This run uses the IHP SG13G2 PDK with a modified .lib file. The gates' delay, capacitance and power values were changed, so the results differ from those of the original IHP SG13G2. The other PDK files (.lef, .gds, wire RC) are unchanged.

### config.mk
export PLATFORM = ihp-sg13g2
export DESIGN_NAME = spi_packet_decoder
export DESIGN_NICKNAME = d
export VERILOG_FILES = /design/src/rtl/spi_pkg.sv /design/src/rtl/spi_watchdog.sv /design/src/rtl/spi_packet_decoder.sv
export SDC_FILE = /design/constraint.sdc
export NUM_CORES = 1
export LEC_CHECK = 0
export BUFFER_PORTS_ARGS = -buffer_cell sg13g2_buf_2
export CAP_MARGIN = 25
export CORE_MARGIN = 18
export CORE_UTILIZATION = 45
export CTS_CLUSTER_SIZE = 8
export DETAILED_ROUTE_END_ITERATION = 12
export LIB_FILES = /design/modified/sg13g2_stdcell_typ_1p20V_25C.lib
export PLACE_DENSITY = 0.69
export SKIP_CTS_REPAIR_TIMING = 1
export SYNTH_ARGS = -nofsm -noshare
export SYNTH_HDL_FRONTEND = slang
export SYNTH_SLANG_ARGS = --single-unit
### constraint.sdc
create_clock -name clk -period 1.23 [get_ports clk]
set_clock_uncertainty 0.05 [all_clocks]
set_input_delay 0.0615 -clock clk [delete_from_list [all_inputs] [get_ports clk]]
set_output_delay 0.0615 -clock clk [all_outputs]
set_load 0.02 [all_outputs]
### src/rtl/spi_pkg.sv
// spi_pkg: shared state encoding and header codes for the SPI packet decoder
package spi_pkg;
  typedef enum logic [1:0] {IDLE, XBYTES, YBYTES} state_e;
  localparam logic [2:0] HDR_CONF  = 3'b111;
  localparam logic [2:0] HDR_POINT = 3'b110;
endpackage

### src/rtl/spi_watchdog.sv
// spi_watchdog: inter-byte idle counter that pulses expire after TIMEOUT_CYCLES uncleared clocks
// Ports: clk, reset (sync, active-high), clear (restart count), expire (combinational pulse).
// Only built when SPI_DECODE_TIMEOUT_EN is defined.
`ifdef SPI_DECODE_TIMEOUT_EN
module spi_watchdog #(
  parameter int TIMEOUT_CYCLES = 4096
) (
  input  logic clk,
  input  logic reset,
  input  logic clear,
  output logic expire
);
  localparam int CW = $clog2(TIMEOUT_CYCLES + 1);
  logic [CW-1:0] cnt_q, cnt_d;
  always_comb begin
    expire = !clear && cnt_q == CW'(TIMEOUT_CYCLES - 1);
    cnt_d  = (clear || expire) ? '0 : cnt_q + CW'(1);
  end
  always_ff @(posedge clk)
    if (reset) cnt_q <= '0;
    else cnt_q <= cnt_d;
endmodule
`endif

### src/rtl/spi_packet_decoder.sv
// spi_packet_decoder: turns SPI command bytes into brush/colour updates and atomic X/Y point packets
// Ports: clk, reset (sync, active-high), byteValid/spiByte (input byte strobe),
//   brush/color (config), x/y (last committed point), confValid/pointValid/error (1-cycle pulses),
//   busy (point packet in progress). Define SPI_DECODE_TIMEOUT_EN for the mid-packet watchdog.
module spi_packet_decoder
  import spi_pkg::*;
#(
  parameter int COORD_W        = 8,
  parameter int COLOR_W        = 3,
  parameter int TIMEOUT_CYCLES = 4096
) (
  input  logic               clk,
  input  logic               reset,
  input  logic               byteValid,
  input  logic [7:0]         spiByte,
  output logic               brush,
  output logic [COLOR_W-1:0] color,
  output logic [COORD_W-1:0] x,
  output logic [COORD_W-1:0] y,
  output logic               confValid,
  output logic               pointValid,
  output logic               error,
  output logic               busy
);
  localparam int NB = (COORD_W + 7) / 8;
  localparam int CW = $clog2(NB + 1);
  localparam int AW = NB * 8;
  state_e             state_q, state_d;
  logic [CW-1:0]      cnt_q, cnt_d;
  logic [AW-1:0]      xacc_q, xacc_d, yacc_q, yacc_d;
  logic               brush_q, brush_d, conf_q, conf_d, point_q, point_d, err_q, err_d;
  logic [COLOR_W-1:0] color_q, color_d;
  logic [COORD_W-1:0] x_q, x_d, y_q, y_d;
  logic               last, expire;
`ifdef SPI_DECODE_TIMEOUT_EN
  spi_watchdog #(.TIMEOUT_CYCLES(TIMEOUT_CYCLES)) u_watchdog (
    .clk   (clk),
    .reset (reset),
    .clear (byteValid || state_q == IDLE),
    .expire(expire)
  );
`else
  localparam int unused_timeout = TIMEOUT_CYCLES;
  assign expire = 1'b0;
`endif
  assign last = cnt_q == CW'(NB - 1);
  always_comb begin
    state_d = state_q;
    cnt_d   = cnt_q;
    xacc_d  = xacc_q;
    yacc_d  = yacc_q;
    brush_d = brush_q;
    color_d = color_q;
    x_d     = x_q;
    y_d     = y_q;
    conf_d  = 1'b0;
    point_d = 1'b0;
    err_d   = 1'b0;
    if (byteValid) begin
      if (state_q == IDLE) begin
        if (spiByte[7:5] == HDR_CONF) begin
          brush_d = spiByte[4];
          color_d = spiByte[COLOR_W-1:0];
          conf_d  = 1'b1;
        end else if (spiByte[7:5] == HDR_POINT) begin
          cnt_d   = '0;
          xacc_d  = '0;
          yacc_d  = '0;
          state_d = XBYTES;
        end else err_d = 1'b1;
      end else if (state_q == XBYTES) begin
        // Shift MSB-first; payload bytes are never treated as headers.
        xacc_d  = (xacc_q << 8) | AW'(spiByte);
        cnt_d   = last ? '0 : cnt_q + CW'(1);
        state_d = last ? YBYTES : XBYTES;
      end else begin
        yacc_d  = (yacc_q << 8) | AW'(spiByte);
        cnt_d   = last ? '0 : cnt_q + CW'(1);
        state_d = last ? IDLE : YBYTES;
        // Both coordinates commit on the same edge so x/y never show a half packet.
        if (last) begin
          x_d     = xacc_q[COORD_W-1:0];
          y_d     = yacc_d[COORD_W-1:0];
          point_d = 1'b1;
        end
      end
    end else if (expire) begin
      err_d   = 1'b1;
      state_d = IDLE;
      cnt_d   = '0;
      xacc_d  = '0;
      yacc_d  = '0;
    end
  end
  always_ff @(posedge clk)
    if (reset) begin
      state_q <= IDLE;
      cnt_q   <= '0;
      xacc_q  <= '0;
      yacc_q  <= '0;
      brush_q <= 1'b0;
      color_q <= '0;
      x_q     <= '0;
      y_q     <= '0;
      conf_q  <= 1'b0;
      point_q <= 1'b0;
      err_q   <= 1'b0;
    end else begin
      state_q <= state_d;
      cnt_q   <= cnt_d;
      xacc_q  <= xacc_d;
      yacc_q  <= yacc_d;
      brush_q <= brush_d;
      color_q <= color_d;
      x_q     <= x_d;
      y_q     <= y_d;
      conf_q  <= conf_d;
      point_q <= point_d;
      err_q   <= err_d;
    end
  assign brush      = brush_q;
  assign color      = color_q;
  assign x          = x_q;
  assign y          = y_q;
  assign confValid  = conf_q;
  assign pointValid = point_q;
  assign error      = err_q;
  assign busy       = state_q != IDLE;
endmodule
### ihp-sg13g2_excerpts/config.mk
# Some lines of ihp-sg13g2/config.mk
# A value set with ?= is a default, which the design's own settings replace.
export DONT_USE_CELLS += \
sg13g2_lgcp_1 \
sg13g2_sighold \
sg13g2_slgcp_1 \
sg13g2_dfrbp_2
export MIN_ROUTING_LAYER    ?= Metal2
export MAX_ROUTING_LAYER    ?= Metal5
### ihp-sg13g2_excerpts/tech.lef
# Some lines of ihp-sg13g2/lef/sg13g2_tech.lef
LAYER Metal1
  TYPE ROUTING ;
  DIRECTION HORIZONTAL ;
  PITCH 0.42 ;
  WIDTH 0.16 ;
END Metal1
LAYER Metal2
  TYPE ROUTING ;
  DIRECTION VERTICAL ;
  PITCH 0.48 ;
  WIDTH 0.20 ;
END Metal2
LAYER Metal3
  TYPE ROUTING ;
  DIRECTION HORIZONTAL ;
  PITCH 0.42 ;
  WIDTH 0.20 ;
END Metal3
LAYER Metal4
  TYPE ROUTING ;
  DIRECTION VERTICAL ;
  PITCH 0.48 ;
  WIDTH 0.20 ;
END Metal4
LAYER Metal5
  TYPE ROUTING ;
  DIRECTION HORIZONTAL ;
  PITCH 0.42 ;
  WIDTH 0.20 ;
END Metal5
# Some lines of ihp-sg13g2/lef/sg13g2_stdcell.lef
SITE CoreSite
  CLASS CORE ;
  SIZE 0.48 BY 3.78 ;
END CoreSite
### ihp-sg13g2_excerpts/setRC.tcl
# Some lines of ihp-sg13g2/setRC.tcl
# kohm/um and pF/um, for estimates until the routed wires are extracted.
set_layer_rc -layer Metal2 -resistance 2.53519E-03 -capacitance 1.69121E-04
set_layer_rc -layer Metal3 -resistance 1.54329E-03 -capacitance 1.82832E-04
set_layer_rc -layer Metal4 -resistance 6.31424E-04 -capacitance 1.66454E-04
set_layer_rc -layer Metal5 -resistance 6.84051E-04 -capacitance 8.57431E-05
set_wire_rc -signal -resistance 2.07259E-03 -capacitance 1.73072E-04
set_wire_rc -clock -resistance 2.48603E-03 -capacitance 1.44812E-04
### ihp-sg13g2_excerpts/modified/cells.lib
/* modified .lib: these are not the original PDK's values */
/* Excerpt of the modified library that the flow read. It holds, for a selection of cell families,
   the type with the most instances after synthesis of run 1. It also covers part of the worst setup
   path after layout of run 1. Some of that path's arcs have their delay table, with only the index
   points near the path's slews and loads. The other tables are samples, cut to their first index
   points. Other cells, attributes and tables are omitted. */
/* /design/modified/sg13g2_stdcell_typ_1p20V_25C.lib (modified) */
library (sg13g2_stdcell_typ_1p20V_25C) {
  delay_model : table_lookup;
  capacitive_load_unit (1,pf);
  leakage_power_unit : "1pW";
  time_unit : "1ns";
  voltage_unit : "1V";
  nom_voltage : 1.2;
  power_lut_template (POWER_7x7ds1) {
    variable_1 : input_transition_time;
    variable_2 : total_output_net_capacitance;
  }
  lu_table_template (TIMING_DELAY_7x7ds1) {
    variable_1 : input_net_transition;
    variable_2 : total_output_net_capacitance;
  }
  power_lut_template (passive_POWER_7x1ds1) {
    variable_1 : input_transition_time;
  }
  cell (sg13g2_a21oi_1) {
    area : 9.072;
    cell_leakage_power : 117.911;
    pin (Y) {
      direction : "output";
      function : "!((A1*A2)+B1)";
      max_capacitance : 0.3;
      timing () {
        related_pin : "A1";
        timing_sense : negative_unate;
        timing_type : combinational;
        cell_rise (TIMING_DELAY_7x7ds1) {
          index_1 ("0.0186, 0.0966");
          index_2 ("0.001, 0.0234");
          values ( \
            "0.03659, 0.139388", \
            "0.0566653, 0.164706" \
          );
        }
      }
    }
    pin (A1) {
      direction : "input";
      capacitance : 0.00244128;
      rise_capacitance : 0.0024186;
      fall_capacitance : 0.00246396;
    }
    pin (A2) {
      direction : "input";
      capacitance : 0.00247009;
      rise_capacitance : 0.00250761;
      fall_capacitance : 0.00243256;
    }
    pin (B1) {
      direction : "input";
      capacitance : 0.00233141;
      rise_capacitance : 0.00238853;
      fall_capacitance : 0.00227431;
    }
  }
  cell (sg13g2_and2_1) {
    area : 9.072;
    cell_leakage_power : 90.8226;
    pin (X) {
      direction : "output";
      function : "(A*B)";
      max_capacitance : 0.3;
      timing () {
        related_pin : "A";
        timing_sense : positive_unate;
        timing_type : combinational;
        cell_rise (TIMING_DELAY_7x7ds1) {
          index_1 ("0.0186, 0.0966, 0.174");
          index_2 ("0.001, 0.0234, 0.039");
          values ( \
            "0.078894, 0.160748, 0.212754", \
            "0.1172, 0.200212, 0.252128", \
            "0.142337, 0.226332, 0.278517" \
          );
        }
      }
    }
    pin (A) {
      direction : "input";
      capacitance : 0.0019832;
      rise_capacitance : 0.00198461;
      fall_capacitance : 0.00198178;
    }
    pin (B) {
      direction : "input";
      capacitance : 0.00197817;
      rise_capacitance : 0.00201981;
      fall_capacitance : 0.00193654;
    }
  }
  cell (sg13g2_buf_1) {
    area : 7.2576;
    cell_leakage_power : 63.9839;
    pin (X) {
      direction : "output";
      function : "A";
      max_capacitance : 0.3;
      timing () {
        related_pin : "A";
        timing_sense : positive_unate;
        timing_type : combinational;
        cell_rise (TIMING_DELAY_7x7ds1) {
          index_1 ("0.0186, 0.0966, 0.174");
          index_2 ("0.0234, 0.039");
          values ( \
            "0.123387, 0.170013", \
            "0.159674, 0.206376", \
            "0.182734, 0.229347" \
          );
        }
      }
    }
    pin (A) {
      direction : "input";
      capacitance : 0.00196915;
      rise_capacitance : 0.00199468;
      fall_capacitance : 0.00194362;
    }
  }
  cell (sg13g2_buf_2) {
    area : 9.072;
    pin (X) {
      direction : "output";
      function : "A";
      max_capacitance : 0.6;
      timing () {
        related_pin : "A";
        timing_sense : positive_unate;
        timing_type : combinational;
        cell_rise (TIMING_DELAY_7x7ds1) {
          index_1 ("0.0186, 0.0966");
          index_2 ("0.001, 0.0468");
          values ( \
            "0.0599931, 0.135036", \
            "0.100054, 0.176254" \
          );
        }
      }
    }
    pin (A) {
      direction : "input";
      capacitance : 0.00227876;
      rise_capacitance : 0.00231681;
      fall_capacitance : 0.0022407;
    }
  }
  cell (sg13g2_dfrbpq_1) {
    area : 48.9888;
    cell_leakage_power : 418.623;
    pin (Q) {
      direction : "output";
      function : "IQ";
      max_capacitance : 0.3;
      timing () {
        related_pin : "CLK";
        timing_sense : non_unate;
        timing_type : rising_edge;
        cell_rise (TIMING_DELAY_7x7ds1) {
          index_1 ("0.0186, 0.0966");
          index_2 ("0.0234, 0.039, 0.0648");
          values ( \
            "0.265867, 0.317846, 0.40409", \
            "0.311642, 0.363761, 0.449575" \
          );
        }
      }
    }
    pin (CLK) {
      direction : "input";
      capacitance : 0.00202187;
      rise_capacitance : 0.00216763;
      fall_capacitance : 0.00185181;
      internal_power () {
        rise_power (passive_POWER_7x1ds1) {
          index_1 ("0.0186, 0.0966");
          values ( \
            "0.0148027, 0.0142851" \
          );
        }
      }
    }
    pin (D) {
      direction : "input";
      capacitance : 0.00103632;
      rise_capacitance : 0.00102896;
      fall_capacitance : 0.0010437;
    }
    pin (RESET_B) {
      direction : "input";
      capacitance : 0.00371326;
      rise_capacitance : 0.00372051;
      fall_capacitance : 0.00370722;
    }
    ff (IQ,IQN) {
      clear : "RESET_B'";
      clocked_on : "CLK";
      next_state : "D";
    }
  }
  cell (sg13g2_inv_1) {
    area : 5.4432;
    cell_leakage_power : 37.1719;
    pin (Y) {
      direction : "output";
      function : "!(A)";
      max_capacitance : 0.3;
      timing () {
        related_pin : "A";
        timing_sense : negative_unate;
        timing_type : combinational;
        cell_rise (TIMING_DELAY_7x7ds1) {
          index_1 ("0.0186, 0.0966, 0.174");
          index_2 ("0.001, 0.0234, 0.039");
          values ( \
            "0.0213873, 0.0882928, 0.133262", \
            "0.0414267, 0.132474, 0.179236", \
            "0.0514377, 0.167471, 0.219686" \
          );
        }
      }
    }
    pin (A) {
      direction : "input";
      capacitance : 0.00252336;
      rise_capacitance : 0.0025689;
      fall_capacitance : 0.00247782;
    }
  }
  cell (sg13g2_mux2_1) {
    area : 18.144;
    cell_leakage_power : 270.973;
    pin (X) {
      direction : "output";
      function : "(!S*A0)+(S*A1)";
      max_capacitance : 0.3;
      timing () {
        related_pin : "A0";
        timing_sense : positive_unate;
        timing_type : combinational;
        cell_rise (TIMING_DELAY_7x7ds1) {
          index_1 ("0.0186, 0.0966, 0.174");
          index_2 ("0.001, 0.0234");
          values ( \
            "0.0699862, 0.132546", \
            "0.101446, 0.1643", \
            "0.122854, 0.1865" \
          );
        }
      }
    }
    pin (A0) {
      direction : "input";
      capacitance : 0.00208541;
      rise_capacitance : 0.00211726;
      fall_capacitance : 0.00205356;
    }
    pin (A1) {
      direction : "input";
      capacitance : 0.00216346;
      rise_capacitance : 0.00219518;
      fall_capacitance : 0.00213174;
    }
    pin (S) {
      direction : "input";
      capacitance : 0.00378773;
      rise_capacitance : 0.00382244;
      fall_capacitance : 0.00375302;
    }
  }
  cell (sg13g2_nand2_1) {
    area : 7.2576;
    cell_leakage_power : 82.0581;
    pin (Y) {
      direction : "output";
      function : "!(A*B)";
      max_capacitance : 0.3;
      timing () {
        related_pin : "A";
        timing_sense : negative_unate;
        timing_type : combinational;
        cell_rise (TIMING_DELAY_7x7ds1) {
          index_1 ("0.0186, 0.0966");
          index_2 ("0.001, 0.0234");
          values ( \
            "0.0215821, 0.0825173", \
            "0.0415203, 0.123037" \
          );
        }
      }
      internal_power () {
        related_pin : "B";
        rise_power (POWER_7x7ds1) {
          index_1 ("0.0186, 0.0966, 0.174");
          index_2 ("0.001, 0.0234, 0.039");
          values ( \
            "0.00239769, 0.00257904, 0.0025487", \
            "0.00221017, 0.00241171, 0.0024181", \
            "0.00235317, 0.00233591, 0.00238152" \
          );
        }
      }
    }
    pin (A) {
      direction : "input";
      capacitance : 0.00305909;
      rise_capacitance : 0.0031033;
      fall_capacitance : 0.00301487;
    }
    pin (B) {
      direction : "input";
      capacitance : 0.00315681;
      rise_capacitance : 0.00328179;
      fall_capacitance : 0.00303181;
    }
  }
  cell (sg13g2_nor2b_1) {
    area : 9.072;
    cell_leakage_power : 72.9445;
    pin (Y) {
      direction : "output";
      function : "!(A+!B_N)";
      max_capacitance : 0.3;
      timing () {
        related_pin : "A";
        timing_sense : negative_unate;
        timing_type : combinational;
        cell_rise (TIMING_DELAY_7x7ds1) {
          index_1 ("0.0186, 0.0966");
          index_2 ("0.001, 0.0234, 0.039");
          values ( \
            "0.0427396, 0.203386, 0.31249", \
            "0.0704875, 0.246066, 0.355308" \
          );
        }
      }
    }
    pin (A) {
      direction : "input";
      capacitance : 0.00228031;
      rise_capacitance : 0.00233796;
      fall_capacitance : 0.00222267;
    }
    pin (B_N) {
      direction : "input";
      capacitance : 0.00176743;
      rise_capacitance : 0.00179098;
      fall_capacitance : 0.00174388;
    }
  }
  cell (sg13g2_o21ai_1) {
    area : 9.072;
    cell_leakage_power : 74.7176;
    pin (Y) {
      direction : "output";
      function : "!((A1+A2)*B1)";
      max_capacitance : 0.3;
      timing () {
        related_pin : "A1";
        timing_sense : negative_unate;
        timing_type : combinational;
        cell_rise (TIMING_DELAY_7x7ds1) {
          index_1 ("0.0186, 0.0966");
          index_2 ("0.001, 0.0234, 0.039");
          values ( \
            "0.0641678, 0.214682, 0.317745", \
            "0.0915344, 0.245791, 0.349125" \
          );
        }
      }
      internal_power () {
        related_pin : "B1";
        rise_power (POWER_7x7ds1) {
          index_1 ("0.0186, 0.0966, 0.174");
          index_2 ("0.001, 0.0234, 0.039");
          values ( \
            "0.00189875, 0.00247455, 0.002466", \
            "0.0017268, 0.00220992, 0.00225361", \
            "0.00189305, 0.00204774, 0.00220062" \
          );
        }
      }
    }
    pin (A1) {
      direction : "input";
      capacitance : 0.00293325;
      rise_capacitance : 0.00301384;
      fall_capacitance : 0.00285266;
    }
    pin (A2) {
      direction : "input";
      capacitance : 0.00290632;
      rise_capacitance : 0.00306896;
      fall_capacitance : 0.00274368;
    }
    pin (B1) {
      direction : "input";
      capacitance : 0.00279238;
      rise_capacitance : 0.00287067;
      fall_capacitance : 0.00271409;
    }
  }
  cell (sg13g2_or2_2) {
    area : 10.8864;
    pin (X) {
      direction : "output";
      function : "(A+B)";
      max_capacitance : 0.6;
      timing () {
        related_pin : "A";
        timing_sense : positive_unate;
        timing_type : combinational;
        cell_rise (TIMING_DELAY_7x7ds1) {
          index_1 ("0.0966, 0.174, 0.3294");
          index_2 ("0.001, 0.0468");
          values ( \
            "0.0832539, 0.138985", \
            "0.105107, 0.162488", \
            "0.137003, 0.197537" \
          );
        }
      }
    }
    pin (A) {
      direction : "input";
      capacitance : 0.00267714;
      rise_capacitance : 0.00266436;
      fall_capacitance : 0.00268992;
    }
    pin (B) {
      direction : "input";
      capacitance : 0.00248916;
      rise_capacitance : 0.00254627;
      fall_capacitance : 0.00243203;
    }
  }
  cell (sg13g2_or3_2) {
    area : 14.5152;
    cell_leakage_power : 119.269;
    pin (X) {
      direction : "output";
      function : "(A+B+C)";
      max_capacitance : 0.6;
    }
    pin (A) {
      direction : "input";
      capacitance : 0.0028184;
      rise_capacitance : 0.00282744;
      fall_capacitance : 0.00280936;
    }
    pin (B) {
      direction : "input";
      capacitance : 0.00274848;
      rise_capacitance : 0.0027864;
      fall_capacitance : 0.00271056;
    }
    pin (C) {
      direction : "input";
      capacitance : 0.00261241;
      rise_capacitance : 0.00271955;
      fall_capacitance : 0.00250528;
    }
  }
  cell (sg13g2_tiehi) {
    area : 7.2576;
    cell_leakage_power : 65.034;
    pin (L_HI) {
      direction : "output";
      function : "1";
    }
  }
}
Results with the modified .lib:
### After elaboration in Yosys (flattened, before gate mapping)

Cells that the tools add are included.

* bits of input ports: 11
* output and inout port bits: 24
* logic and storage cells: 50
* flip-flop bits (word level): 34

* add/sub/neg operators: 1
* bitwise operators: 4
* equality and inequality tests: 5
* multiplexer cells: 20
* reductions and logical operators: 10

Operators with widths (count)
* two-way mux 8 bit: 5
* two-way mux 2 bit: 7
* two-way mux 1 bit: 8
* AND reduction 4 bit: 2
* OR reduction 4 bit: 2
* == test 3 bit, second input constant: 2
* AND reduction 3 bit: 2
* inverter 1 bit: 4
* nonzero test 2 bit: 2
* OR reduction 3 bit: 1
* == test 2 x 1 -> 1 bit, second input constant: 1
* logical NOT 2 bit: 1
* != test 2 x 1 -> 1 bit, second input constant: 1
* != test 2 bit, second input constant: 1
* adder 1 bit, second input constant: 1

### Longest topological paths before layout

Gate-level depths: netlist of run 1.

* depth in word-level cells: 5
* mapped depth: 4
* gate-level depth less buffers: 3

### Worst setup path before layout of run 1

No wires, ideal clock.

* kind: reg-to-reg
* from: register state_q[1]
* to: register brush_q, in the netlist brush
* path buffers: 0
* slack: 0.310 ns
* library setup time: 0.146 ns
* required time: 1.034 ns
* clock period less this slack: 0.920 ns
* arrival: 0.724 ns
* cell stages (with the launch flop): 4
* cell sequence: dfrbpq_1 -> nand2b_2 -> nor3_2 -> mux2_2

* longest elaborated chain between the ends: 2

Ends and longest elaborated chain
* start: declaration: line spi_packet_decoder.sv:28 `state_e state_q, state_d;`
* start signal: assignment: line spi_packet_decoder.sv:109 `state_q <= state_d;`
* logical NOT 2 bit: line spi_packet_decoder.sv:60 `if (state_q == IDLE) begin`
* AND reduction 3 bit (no source line)
* end signal: assignment: line spi_packet_decoder.sv:113 `brush_q <= brush_d;`
* end: declaration: line spi_packet_decoder.sv:31 `logic brush_q, brush_d, conf_q, conf_d, point_q, point_d, err_q, err_d;`

No other way between the ends.
A chain may end at the register's enable or synchronous reset.

### Final worst setup path of run 1

* from: register state_q[0]
* to: output port busy

* longest elaborated chain between the ends: 1

Ends and longest elaborated chain
* nonzero test 2 bit: line spi_packet_decoder.sv:128 `assign busy = state_q != IDLE;`
* end: declaration: line spi_packet_decoder.sv:23 `output logic busy`

No other way between the ends.

### The excerpt's cells in the synthesized netlist of run 1

Cells by type
* dfrbpq_1: count 33, area 1616.6 sq um
* nand2_1: count 24, area 174.2 sq um
* inv_1: count 17, area 92.5 sq um
* o21ai_1: count 16, area 145.2 sq um
* a21oi_1: count 9, area 81.6 sq um
* mux2_1: count 7, area 127.0 sq um
* nor2b_1: count 6, area 54.4 sq um
* buf_1: count 5, area 36.3 sq um
* buf_2: count 4, area 36.3 sq um
* or3_2: count 1, area 14.5 sq um
* or2_2: count 1, area 10.9 sq um
* and2_1: count 1, area 9.1 sq um
* tiehi: count 1, area 7.3 sq um
* types not in the excerpt (11): count 27, area 337.5 sq um
* total: count 152, area 2743.4 sq um

### Worst setup path after layout of run 1, arc by arc

Extracted parasitics: loads include the wires, and delays are computed at the effective capacitance, not at the whole load.

* kind: reg-to-output
* launch clock arrival: 0.2304 ns

Arc by arc
* dfrbpq_1: pins CLK to Q, transitions rise to rise, wire delay to the input 0.0000 ns, input slew 0.0434 ns, load capacitance 0.0280 pF, arc delay 0.2957 ns
* buf_1: pins A to X, transitions rise to rise, wire delay to the input 0.0002 ns, input slew 0.1433 ns, load capacitance 0.0340 pF, arc delay 0.2050 ns
* or2_2: pins A to X, transitions rise to rise, wire delay to the input 0.0004 ns, input slew 0.1545 ns, load capacitance 0.0044 pF, arc delay 0.1038 ns
* buf_2: pins A to X, transitions rise to rise, wire delay to the input 0.0000 ns, input slew 0.0225 ns, load capacitance 0.0236 pF, arc delay 0.0989 ns

* arrival: 0.9347 ns
* required time: 1.1185 ns
* slack: 0.1838 ns

Results with the modified .lib:
==> flow_metrics.tcl, run 1 <==
set metrics [dict create \
    critPathMaxFanout 8 \
    grt_max_degree 9 \
    grt_setup_unrepaired "no" \
    maxSlewViolCount 0 \
    die_h_um 114.1 \
    antenna_cells 0 \
    syn-cell-area_um2 2743 \
    grt_pass1_wl_um 8208 \
    hold_path_depth 3 \
    r2r-end "brush$_SDFFE_PP0P_" \
    portBuffers 34 \
    drv_fanout 0 \
    fin_crit_sh_pct 85.06 \
    yosysSeqAreaShare_pct 58.93 \
    place_hpwl_um 4094 \
    worstPathRequired_ns 1.12 \
    taps 0 \
    via_per_inst 4.963 \
    drt_wl_total_um 5131 \
    slew-limit-headroom_pct 90.96 \
    die-area_um2 13010 \
    antenna_left 0 \
    synth_cell_types 24 \
    drtIter0Drc 59 \
    place_congestion 0.5050 \
    ioPinCount 35 \
    layout.nets 249 \
    ys.warnings.count 1 \
    clock_sinks 33 \
    hold_start "spiByte[6]" \
    netlist_instances 152 \
    placed_area_um2 3299 \
    grt-ovfl-total 0 \
    syn_area_per_cell_um2 18.05 \
    ir_drop_uv 5419 \
    cp_top_family "buffers and inverters" \
    clock_latency_ns 0.23 \
    root_buffer "buf_4" \
    slowest_stage "dfrbpq_1" \
    cts_tree "built" \
    worst_r2r_path_depth 3 \
    drc 0 \
    power_density_nw_per_um2 842.8 \
    r2r_slack_ns 0.19 \
    cp_num_buf_inv 2 \
    end_kind "output port" \
    tns_ns 0 \
    worst_slew_pin_slew_ns 0.2266 \
    synth_seq_cells 33 \
    grt_pass1_vias 1296 \
    area_growth_pct 30.89 \
    antenna_found_initial 0 \
    clkSlewWorstSetupHoldPaths_ns 0.04 \
    clockBufferDepth 2 \
    hold_path_class "in2reg" \
    final_cell_mix "buf_2, dfrbpq_1, tiehi, nand2_1, inv_1" \
    start_kind "flop" \
    final-hold-violation-count 0 \
    drive_gt1_share_pct 24.28 \
    outcome "completed" \
    cp.arrival_ns 0.93 \
    firstDrtPassIters 4 \
    drt-wirelength-per-cell_um 21.12 \
    grt_usage_pct 5.900 \
    coreArea_um2 5879 \
    slowest_delay_ns 0.30 \
    max_cap_violations 0 \
    layout_commonest_cell "buf_2" \
    p_leak_nw 165.4 \
    period_minus_slack_ns 1.046 \
    max_freq_mhz 955.8 \
    die_x_um 114.1 \
    fp-row-count 20 \
    r2r_start "state_q[1]$_SDFFE_PP0P_" \
    critPathKind "reg2out" \
    min_to "y[6]$_SDFFE_PP0P_" \
    numCtsBuffers 9 \
    start_util_pct 46.67 \
    vias 1206 \
    finalSetupViolCount 0 \
    worstPathCellList "buf_1 > or2_2 > buf_2" \
    h-tree-depth 3 \
    fin_area_um2 3591 \
]
==> area by class of cell <==
type,instances,area (um2)
multi-input cells,92,954.4
flip-flops and latches,33,1617
tie cells,33,239.5
inverters,17,92.53
repair buffers,52,493.5
fillers,309,2288
clock buffers,16,194.1
==> how the worst max path moves through the flow <==
stage	from	endpoint	slack, ns	cells after the start
floorplan	state_q[1]$_SDFFE_PP0P_	brush$_SDFFE_PP0P_	0.31	3
detailed placement	state_q[1]$_SDFFE_PP0P_	color[2]$_SDFFE_PP0P_	0.22	3
CTS	state_q[0]$_SDFFE_PP0P_	busy	0.17	3
global placement	state_q[1]$_SDFFE_PP0P_	color[0]$_SDFFE_PP0P_	0.25	3
finish	state_q[0]$_SDFFE_PP0P_	busy	0.18	3
global route	state_q[1]$_SDFFE_PP0P_	confValid$_SDFF_PP0_	0.11	3
==> per-layer routing <==
layer / global-route usage, % / wire [um]
Metal5: 0 / 0
Metal2: 14.85 / 2721
Metal4: 0 / 51
Metal3: 9.383 / 2358
==> worst min-delay path, stage by stage <==
cell     delay [ns]
buf_2          0.09
inv_1          0.04
o21ai_1        0.06
==> Yosys cell counts, drive strengths merged <==
| cell type | n | area share (%) |
|---|---|---|
| a21oi | 10 | 3.5 |
| nand3b | 9 | 4.2 |
| nor2b | 6 | 2.0 |
| or3 | 1 | 0.53 |
| nor4 | 1 | 0.40 |
| nand2b | 3 | 1.2 |
| nor3 | 1 | 0.60 |
| buf | 9 | 2.6 |
| or2 | 2 | 0.73 |
| nand3 | 1 | 0.33 |
| dfrbpq | 33 | 59 |
| tiehi | 1 | 0.26 |
| mux2 | 11 | 7.5 |
| nor2 | 5 | 1.3 |
| a221oi | 1 | 0.53 |
| nand2 | 24 | 6.3 |
| o21ai | 16 | 5.3 |
| inv | 17 | 3.4 |
| and2 | 1 | 0.33 |
==> report_power, final <==
| group | switching [mW] | internal, mW |
|---|---|---|
| clock | 0.227 | 0.693 |
| combinational | 0.0557 | 0.0847 |
| sequential | 0.00383 | 1.96 |
| total | 0.286 | 2.74 |
==> through the flow <==
stage	utilization [%]	worst slack [ns]	hold slack, ns	power, mW	std cells
floorplan	-	0.3102	0.1242	2.062	184
finish	61.08	0.1838	0.02276	3.026	243
CTS	59.41	0.1724	-0.01747	3.022	237
global route	61.08	0.1106	0.01208	3.104	243
detailed placement	56.11	0.2155	0.2261	2.108	221
global placement	56.11	0.2465	0.2220	2.106	221
==> sequential cells by signal (all words and copies together), names as in the netlist <==
| name | count |
|---|---|
| color | 3 |
| state_q | 2 |
| xacc_q | 8 |
| error | 1 |
| brush | 1 |
| pointValid | 1 |
| x | 8 |
| y | 8 |
| confValid | 1 |
==> logic make-up after synthesis <==
| family | after synthesis | share of synthesized area, % |
|---|---|---|
| buffers and inverters | 26 | 6.019 |
| other | 1 | 0.2646 |
| flip-flops | 33 | 58.93 |
| multiplexers | 11 | 7.540 |
| AND/OR/NAND/NOR | 54 | 17.92 |
| AO/OA/AOI/OAI | 27 | 9.325 |
Note: power is estimated with default switching activity, not from simulation.
==> run 2, diff against run 1 <==
- CAP_MARGIN: 25 -> not set
- clock period: 1.23 -> 1.2 ns (I/O delays scaled with it)
Results with the modified .lib:
==> flow_metrics.tcl, run 2 (synthesis results as in run 1) <==
set metrics [dict create \
    power_density_nw_per_um2 863.4 \
    place_congestion 0.4950 \
    outcome "completed" \
    slowest_delay_ns 0.27 \
    h-tree-depth 3 \
    grt_max_degree 9 \
    worst-path-stages 4 \
    antenna_found_initial 0 \
    die_x_um 114.1 \
    final-hold-violation-count 0 \
    critPathKind "reg2reg" \
    worstPathCellList "nor2b_1 > buf_1 > nand2_1 > a221oi_1" \
    numCtsBuffers 9 \
    drtIter0Drc 56 \
    p_sw_share_pct 9.767 \
    finalPower_mw 3.116 \
    taps 0 \
    slew-limit-headroom_pct 90.63 \
    max_freq_mhz 936.5 \
    r2r_start "state_q[1]$_SDFFE_PP0P_" \
    start_kind "flop" \
    p_leak_nw 163.9 \
    clkSlewWorstSetupHoldPaths_ns 0.04 \
    start_util_pct 46.67 \
    portBuffers 34 \
    antenna_cells 0 \
    via_per_inst 5.016 \
    grt_pass1_vias 1323 \
    tns_ns 0 \
    drt-wirelength-per-cell_um 21.77 \
    clockBufferDepth 2 \
    final_cell_mix "buf_2, dfrbpq_1, tiehi, nand2_1, inv_1" \
    p_int_mw 2.811 \
    grt_setup_unrepaired "no" \
    die_h_um 114.1 \
    fillCellCount 312 \
    cts_tree "built" \
    worst_r2r_path_depth 4 \
    firstDrtPassIters 4 \
    place_hpwl_um 4098 \
    p_seq_share_pct 64.7 \
    drive_gt1_share_pct 24.59 \
    clock_latency_ns 0.24 \
    critPathMaxFanout 8 \
    clock_sinks 33 \
    drc 0 \
    cp-endpoint "xacc_q[5]$_SDFFE_PP0P_" \
    r2r-end "xacc_q[5]$_SDFFE_PP0P_" \
    hold_path_class "in2reg" \
    slowest_stage "dfrbpq_1" \
    multi_input_area_um2 954.4 \
    hold_start "byteValid" \
    coreArea_um2 5879 \
    layout_commonest_cell "buf_2" \
    fin_crit_sh_pct 88.98 \
    period_minus_slack_ns 1.068 \
    cp.arrival_ns 1.09 \
    grt-ovfl-total 0 \
    area_growth_pct 31.55 \
    drt_wl_total_um 5312 \
    seqCellArea_um2 1617 \
    finalSetupViolCount 0 \
    drv_fanout 0 \
    ir_drop_uv 5306 \
    worst_slew_pin_slew_ns 0.2351 \
    maxSlewViolCount 0 \
    root_buffer "buf_4" \
    worstPathRequired_ns 1.22 \
    end_kind "flop" \
    ioPinCount 35 \
    antenna_left 0 \
    p_clk_share_pct 30.6 \
    layout.nets 250 \
    crit_start "state_q[1]$_SDFFE_PP0P_" \
    grt_pass1_wl_um 8560 \
    vias 1224 \
    r2r_slack_ns 0.13 \
    cp_top_family "flip-flops" \
    switchingPower_mw 0.3043 \
    grt_usage_pct 6.233 \
    max_cap_violations 0 \
    fp-row-count 20 \
    cp_num_buf_inv 1 \
    hold_ws_ns 0.02510 \
    comb_power_share_pct 4.8 \
    die-area_um2 13010 \
]
## run 2: cell count changes in the layout (fill, tap and decap cells not counted), sizes merged
cell and delta:
dlygate4sd3 +1
## run 2: how the worst min path moves through the flow
| stage | endpoint | slack, ns | cells after the start |
|---|---|---|---|
| finish | state_q[0]$_SDFFE_PP0P_ | 0.03 | 3 |
| CTS | y[3]$_SDFFE_PP0P_ | -0.03 | 3 |
| global placement | y[3]$_SDFFE_PP0P_ | 0.22 | 3 |
| detailed placement | y[3]$_SDFFE_PP0P_ | 0.23 | 3 |
| floorplan | y[3]$_SDFFE_PP0P_ | 0.12 | 2 |
| global route | state_q[0]$_SDFFE_PP0P_ | 0.01 | 3 |
## run 2: final cells by class
type	count	area share, %
Multi-Input combinational cell	92	26.45
Timing Repair Buffer	53	14.18
Inverter	17	2.564
Clock buffer	16	5.380
Sequential cell	33	44.80
Tie cell	33	6.637
## run 2: stage by stage
stage	instance area [um2]	setup slack [ns]	util, %	std cells
CTS	3495	0.1342	59.44	237
finish	3609	0.1323	61.39	244
global placement	3300	0.2187	56.14	221
floorplan	2976	0.2802	-	184
global route	3609	0.04523	61.39	244
detailed placement	3300	0.1733	56.14	221
## run 2: power by group through the flow
stage | clock (mW) | combinational [mW] | sequential (mW)
floorplan | 0 | 0.0720 | 2.04
global placement | 0 | 0.120 | 2.04
detailed placement | 0 | 0.122 | 2.04
CTS | 0.969 | 0.123 | 2.01
global route | 1.01 | 0.161 | 2.01
finish | 0.952 | 0.149 | 2.02
## run 2: routing by layer
metal	track usage (%)	wire length (um)	vias to the layer above
Metal1	-	-	664
Metal2	15.78	2861	552
Metal4	0	44	0
Metal3	9.838	2407	8
Metal5	0	0	-
## run 2: tightest hold or removal path: stages
cell      delay, ns
buf_2          0.10
nand2b_1       0.08
a21oi_1        0.04
==> run 3, diff against run 2 <==
- CORE_UTILIZATION: 45 -> 54
- PLACE_DENSITY: 0.69 -> 0.81
- SLEW_MARGIN: not set -> 0
Results with the modified .lib:
==> flow_metrics.tcl, run 3 (synthesis results as in run 1) <==
set metrics [dict create \
    hold_path_class "in2reg" \
    tns_ns 0 \
    firstDrtPassIters 4 \
    cp.arrival_ns 1.10 \
    r2r_start "state_q[1]$_SDFFE_PP0P_" \
    h-tree-depth 3 \
    p_clk_share_pct 30.5 \
    place_ws_ns 0.1752 \
    layout_commonest_cell "buf_2" \
    worst_slew_pin_slew_ns 0.2412 \
    grt_max_degree 9 \
    slew-limit-headroom_pct 90.38 \
    p_sw_share_pct 9.672 \
    cp-endpoint "color[0]$_SDFFE_PP0P_" \
    p_leak_nw 89.53 \
    fin_crit_sh_pct 87.88 \
    fin_area_um2 3622 \
    grt_usage_pct 6.669 \
    fp-row-count 18 \
    final_cell_mix "buf_2, dfrbpq_1, tiehi, nand2_1, inv_1" \
    clkSlewWorstSetupHoldPaths_ns 0.04 \
    comb_power_share_pct 4.8 \
    die_h_um 107.3 \
    portBuffers 34 \
    die_x_um 107.3 \
    max_freq_mhz 948.2 \
    drc 0 \
    antenna_found_initial 0 \
    grt-ovfl-total 0 \
    ioPinCount 35 \
    finalSetupViolCount 0 \
    r2r-end "color[0]$_SDFFE_PP0P_" \
    fin_ws_ns 0.1454 \
    worstPathRequired_ns 1.24 \
    die-area_um2 11510 \
    finalPower_mw 3.114 \
    maxSlewViolCount 0 \
    drv_fanout 0 \
    p_seq_share_pct 64.7 \
    ir_drop_uv 7199 \
    grt_pass1_wl_um 7905 \
    antenna_cells 0 \
    antenna_left 0 \
    place_congestion 0.4992 \
    power_density_nw_per_um2 859.7 \
    cts_tree "built" \
    coreArea_um2 4801 \
    final-hold-violation-count 0 \
    grt_setup_unrepaired "no" \
    utilization_pct 75.43 \
    layout.nets 252 \
    area_growth_pct 32.01 \
    p_int_mw 2.812 \
    placed_area_um2 3313 \
    worst_r2r_path_depth 3 \
    grt_pass1_vias 1248 \
    drt_wl_total_um 5058 \
    fillCellCount 219 \
    end_kind "flop" \
    taps 0 \
    crit_start "state_q[1]$_SDFFE_PP0P_" \
    clockBufferDepth 2 \
    critPathKind "reg2reg" \
    vias 1232 \
    r2r_slack_ns 0.15 \
    critPathMaxFanout 6 \
    via_per_inst 5.008 \
    clock_sinks 33 \
    place_hpwl_um 3961 \
    numCtsBuffers 9 \
    switchingPower_mw 0.3011 \
    clock_latency_ns 0.23 \
    outcome "completed" \
    drt-wirelength-per-cell_um 20.56 \
    max_cap_violations 0 \
    root_buffer "buf_4" \
    start_util_pct 57.14 \
    start_kind "flop" \
    period_minus_slack_ns 1.055 \
    drtIter0Drc 115 \
    drive_gt1_share_pct 23.98 \
]
[run 3: cell types whose count changed in the layout (fill, tap and decap cells not counted), sizes merged]
cell | previous run | this run
buf | 62 | 64
[run 3: stage by stage]
stage	hold WS [ns]	instances
after floorplan	0.1227	184
after global placement	0.2124	223
after detailed placement	0.2244	223
after CTS	-0.02082	239
after global routing	0.002100	246
final	0.01578	246
[run 3: per-layer routing]
| metal | part of all wire [%] | wire [um] | up-vias | track usage [%] |
|---|---|---|---|---|
| Metal1 | - | - | 669 | - |
| Metal2 | 56 | 2815 | 539 | 18.16 |
| Metal3 | 42 | 2114 | 24 | 9.570 |
| Metal4 | 2.5 | 128 | 0 | 0 |
| Metal5 | 0 | 0 | - | 0 |
[run 3: power groups by stage]
stage               Clock, mW  Sequential (mW)  Combinational (mW)
floorplan                   0             2.04              0.0720
global placement            0             2.04               0.119
detailed placement          0             2.04               0.122
CTS                     0.965             2.01               0.123
global route             1.02             2.01               0.161
finish                  0.950             2.01               0.149
[run 3: layout make-up]
| class | count | area (um2) | area share, % |
|---|---|---|---|
| sequential | 33 | 1617 | 44.64 |
| multi-input combinational | 92 | 954.4 | 26.35 |
| timing repair buffer | 55 | 524.4 | 14.48 |
| tie | 33 | 239.5 | 6.613 |
| clock buffer | 16 | 194.1 | 5.361 |
| inverter | 17 | 92.53 | 2.555 |
[run 3: how the worst min path moves through the flow]
stage	start	to	cells past startpoint
3_5_place_dp	spiByte[5]	y[5]$_SDFFE_PP0P_	3
2_1_floorplan	spiByte[3]	y[3]$_SDFFE_PP0P_	2
5_1_grt	spiByte[4]	y[4]$_SDFFE_PP0P_	3
3_3_place_gp	spiByte[3]	y[3]$_SDFFE_PP0P_	3
6_report	spiByte[4]	y[4]$_SDFFE_PP0P_	3
4_1_cts	spiByte[5]	y[5]$_SDFFE_PP0P_	3
[run 3: worst max-delay path: stages, from the launching register on]
cell and delay, ns:
dfrbpq_1 0.27, nand2b_2 0.15, nor3_2 0.23, mux2_2 0.21
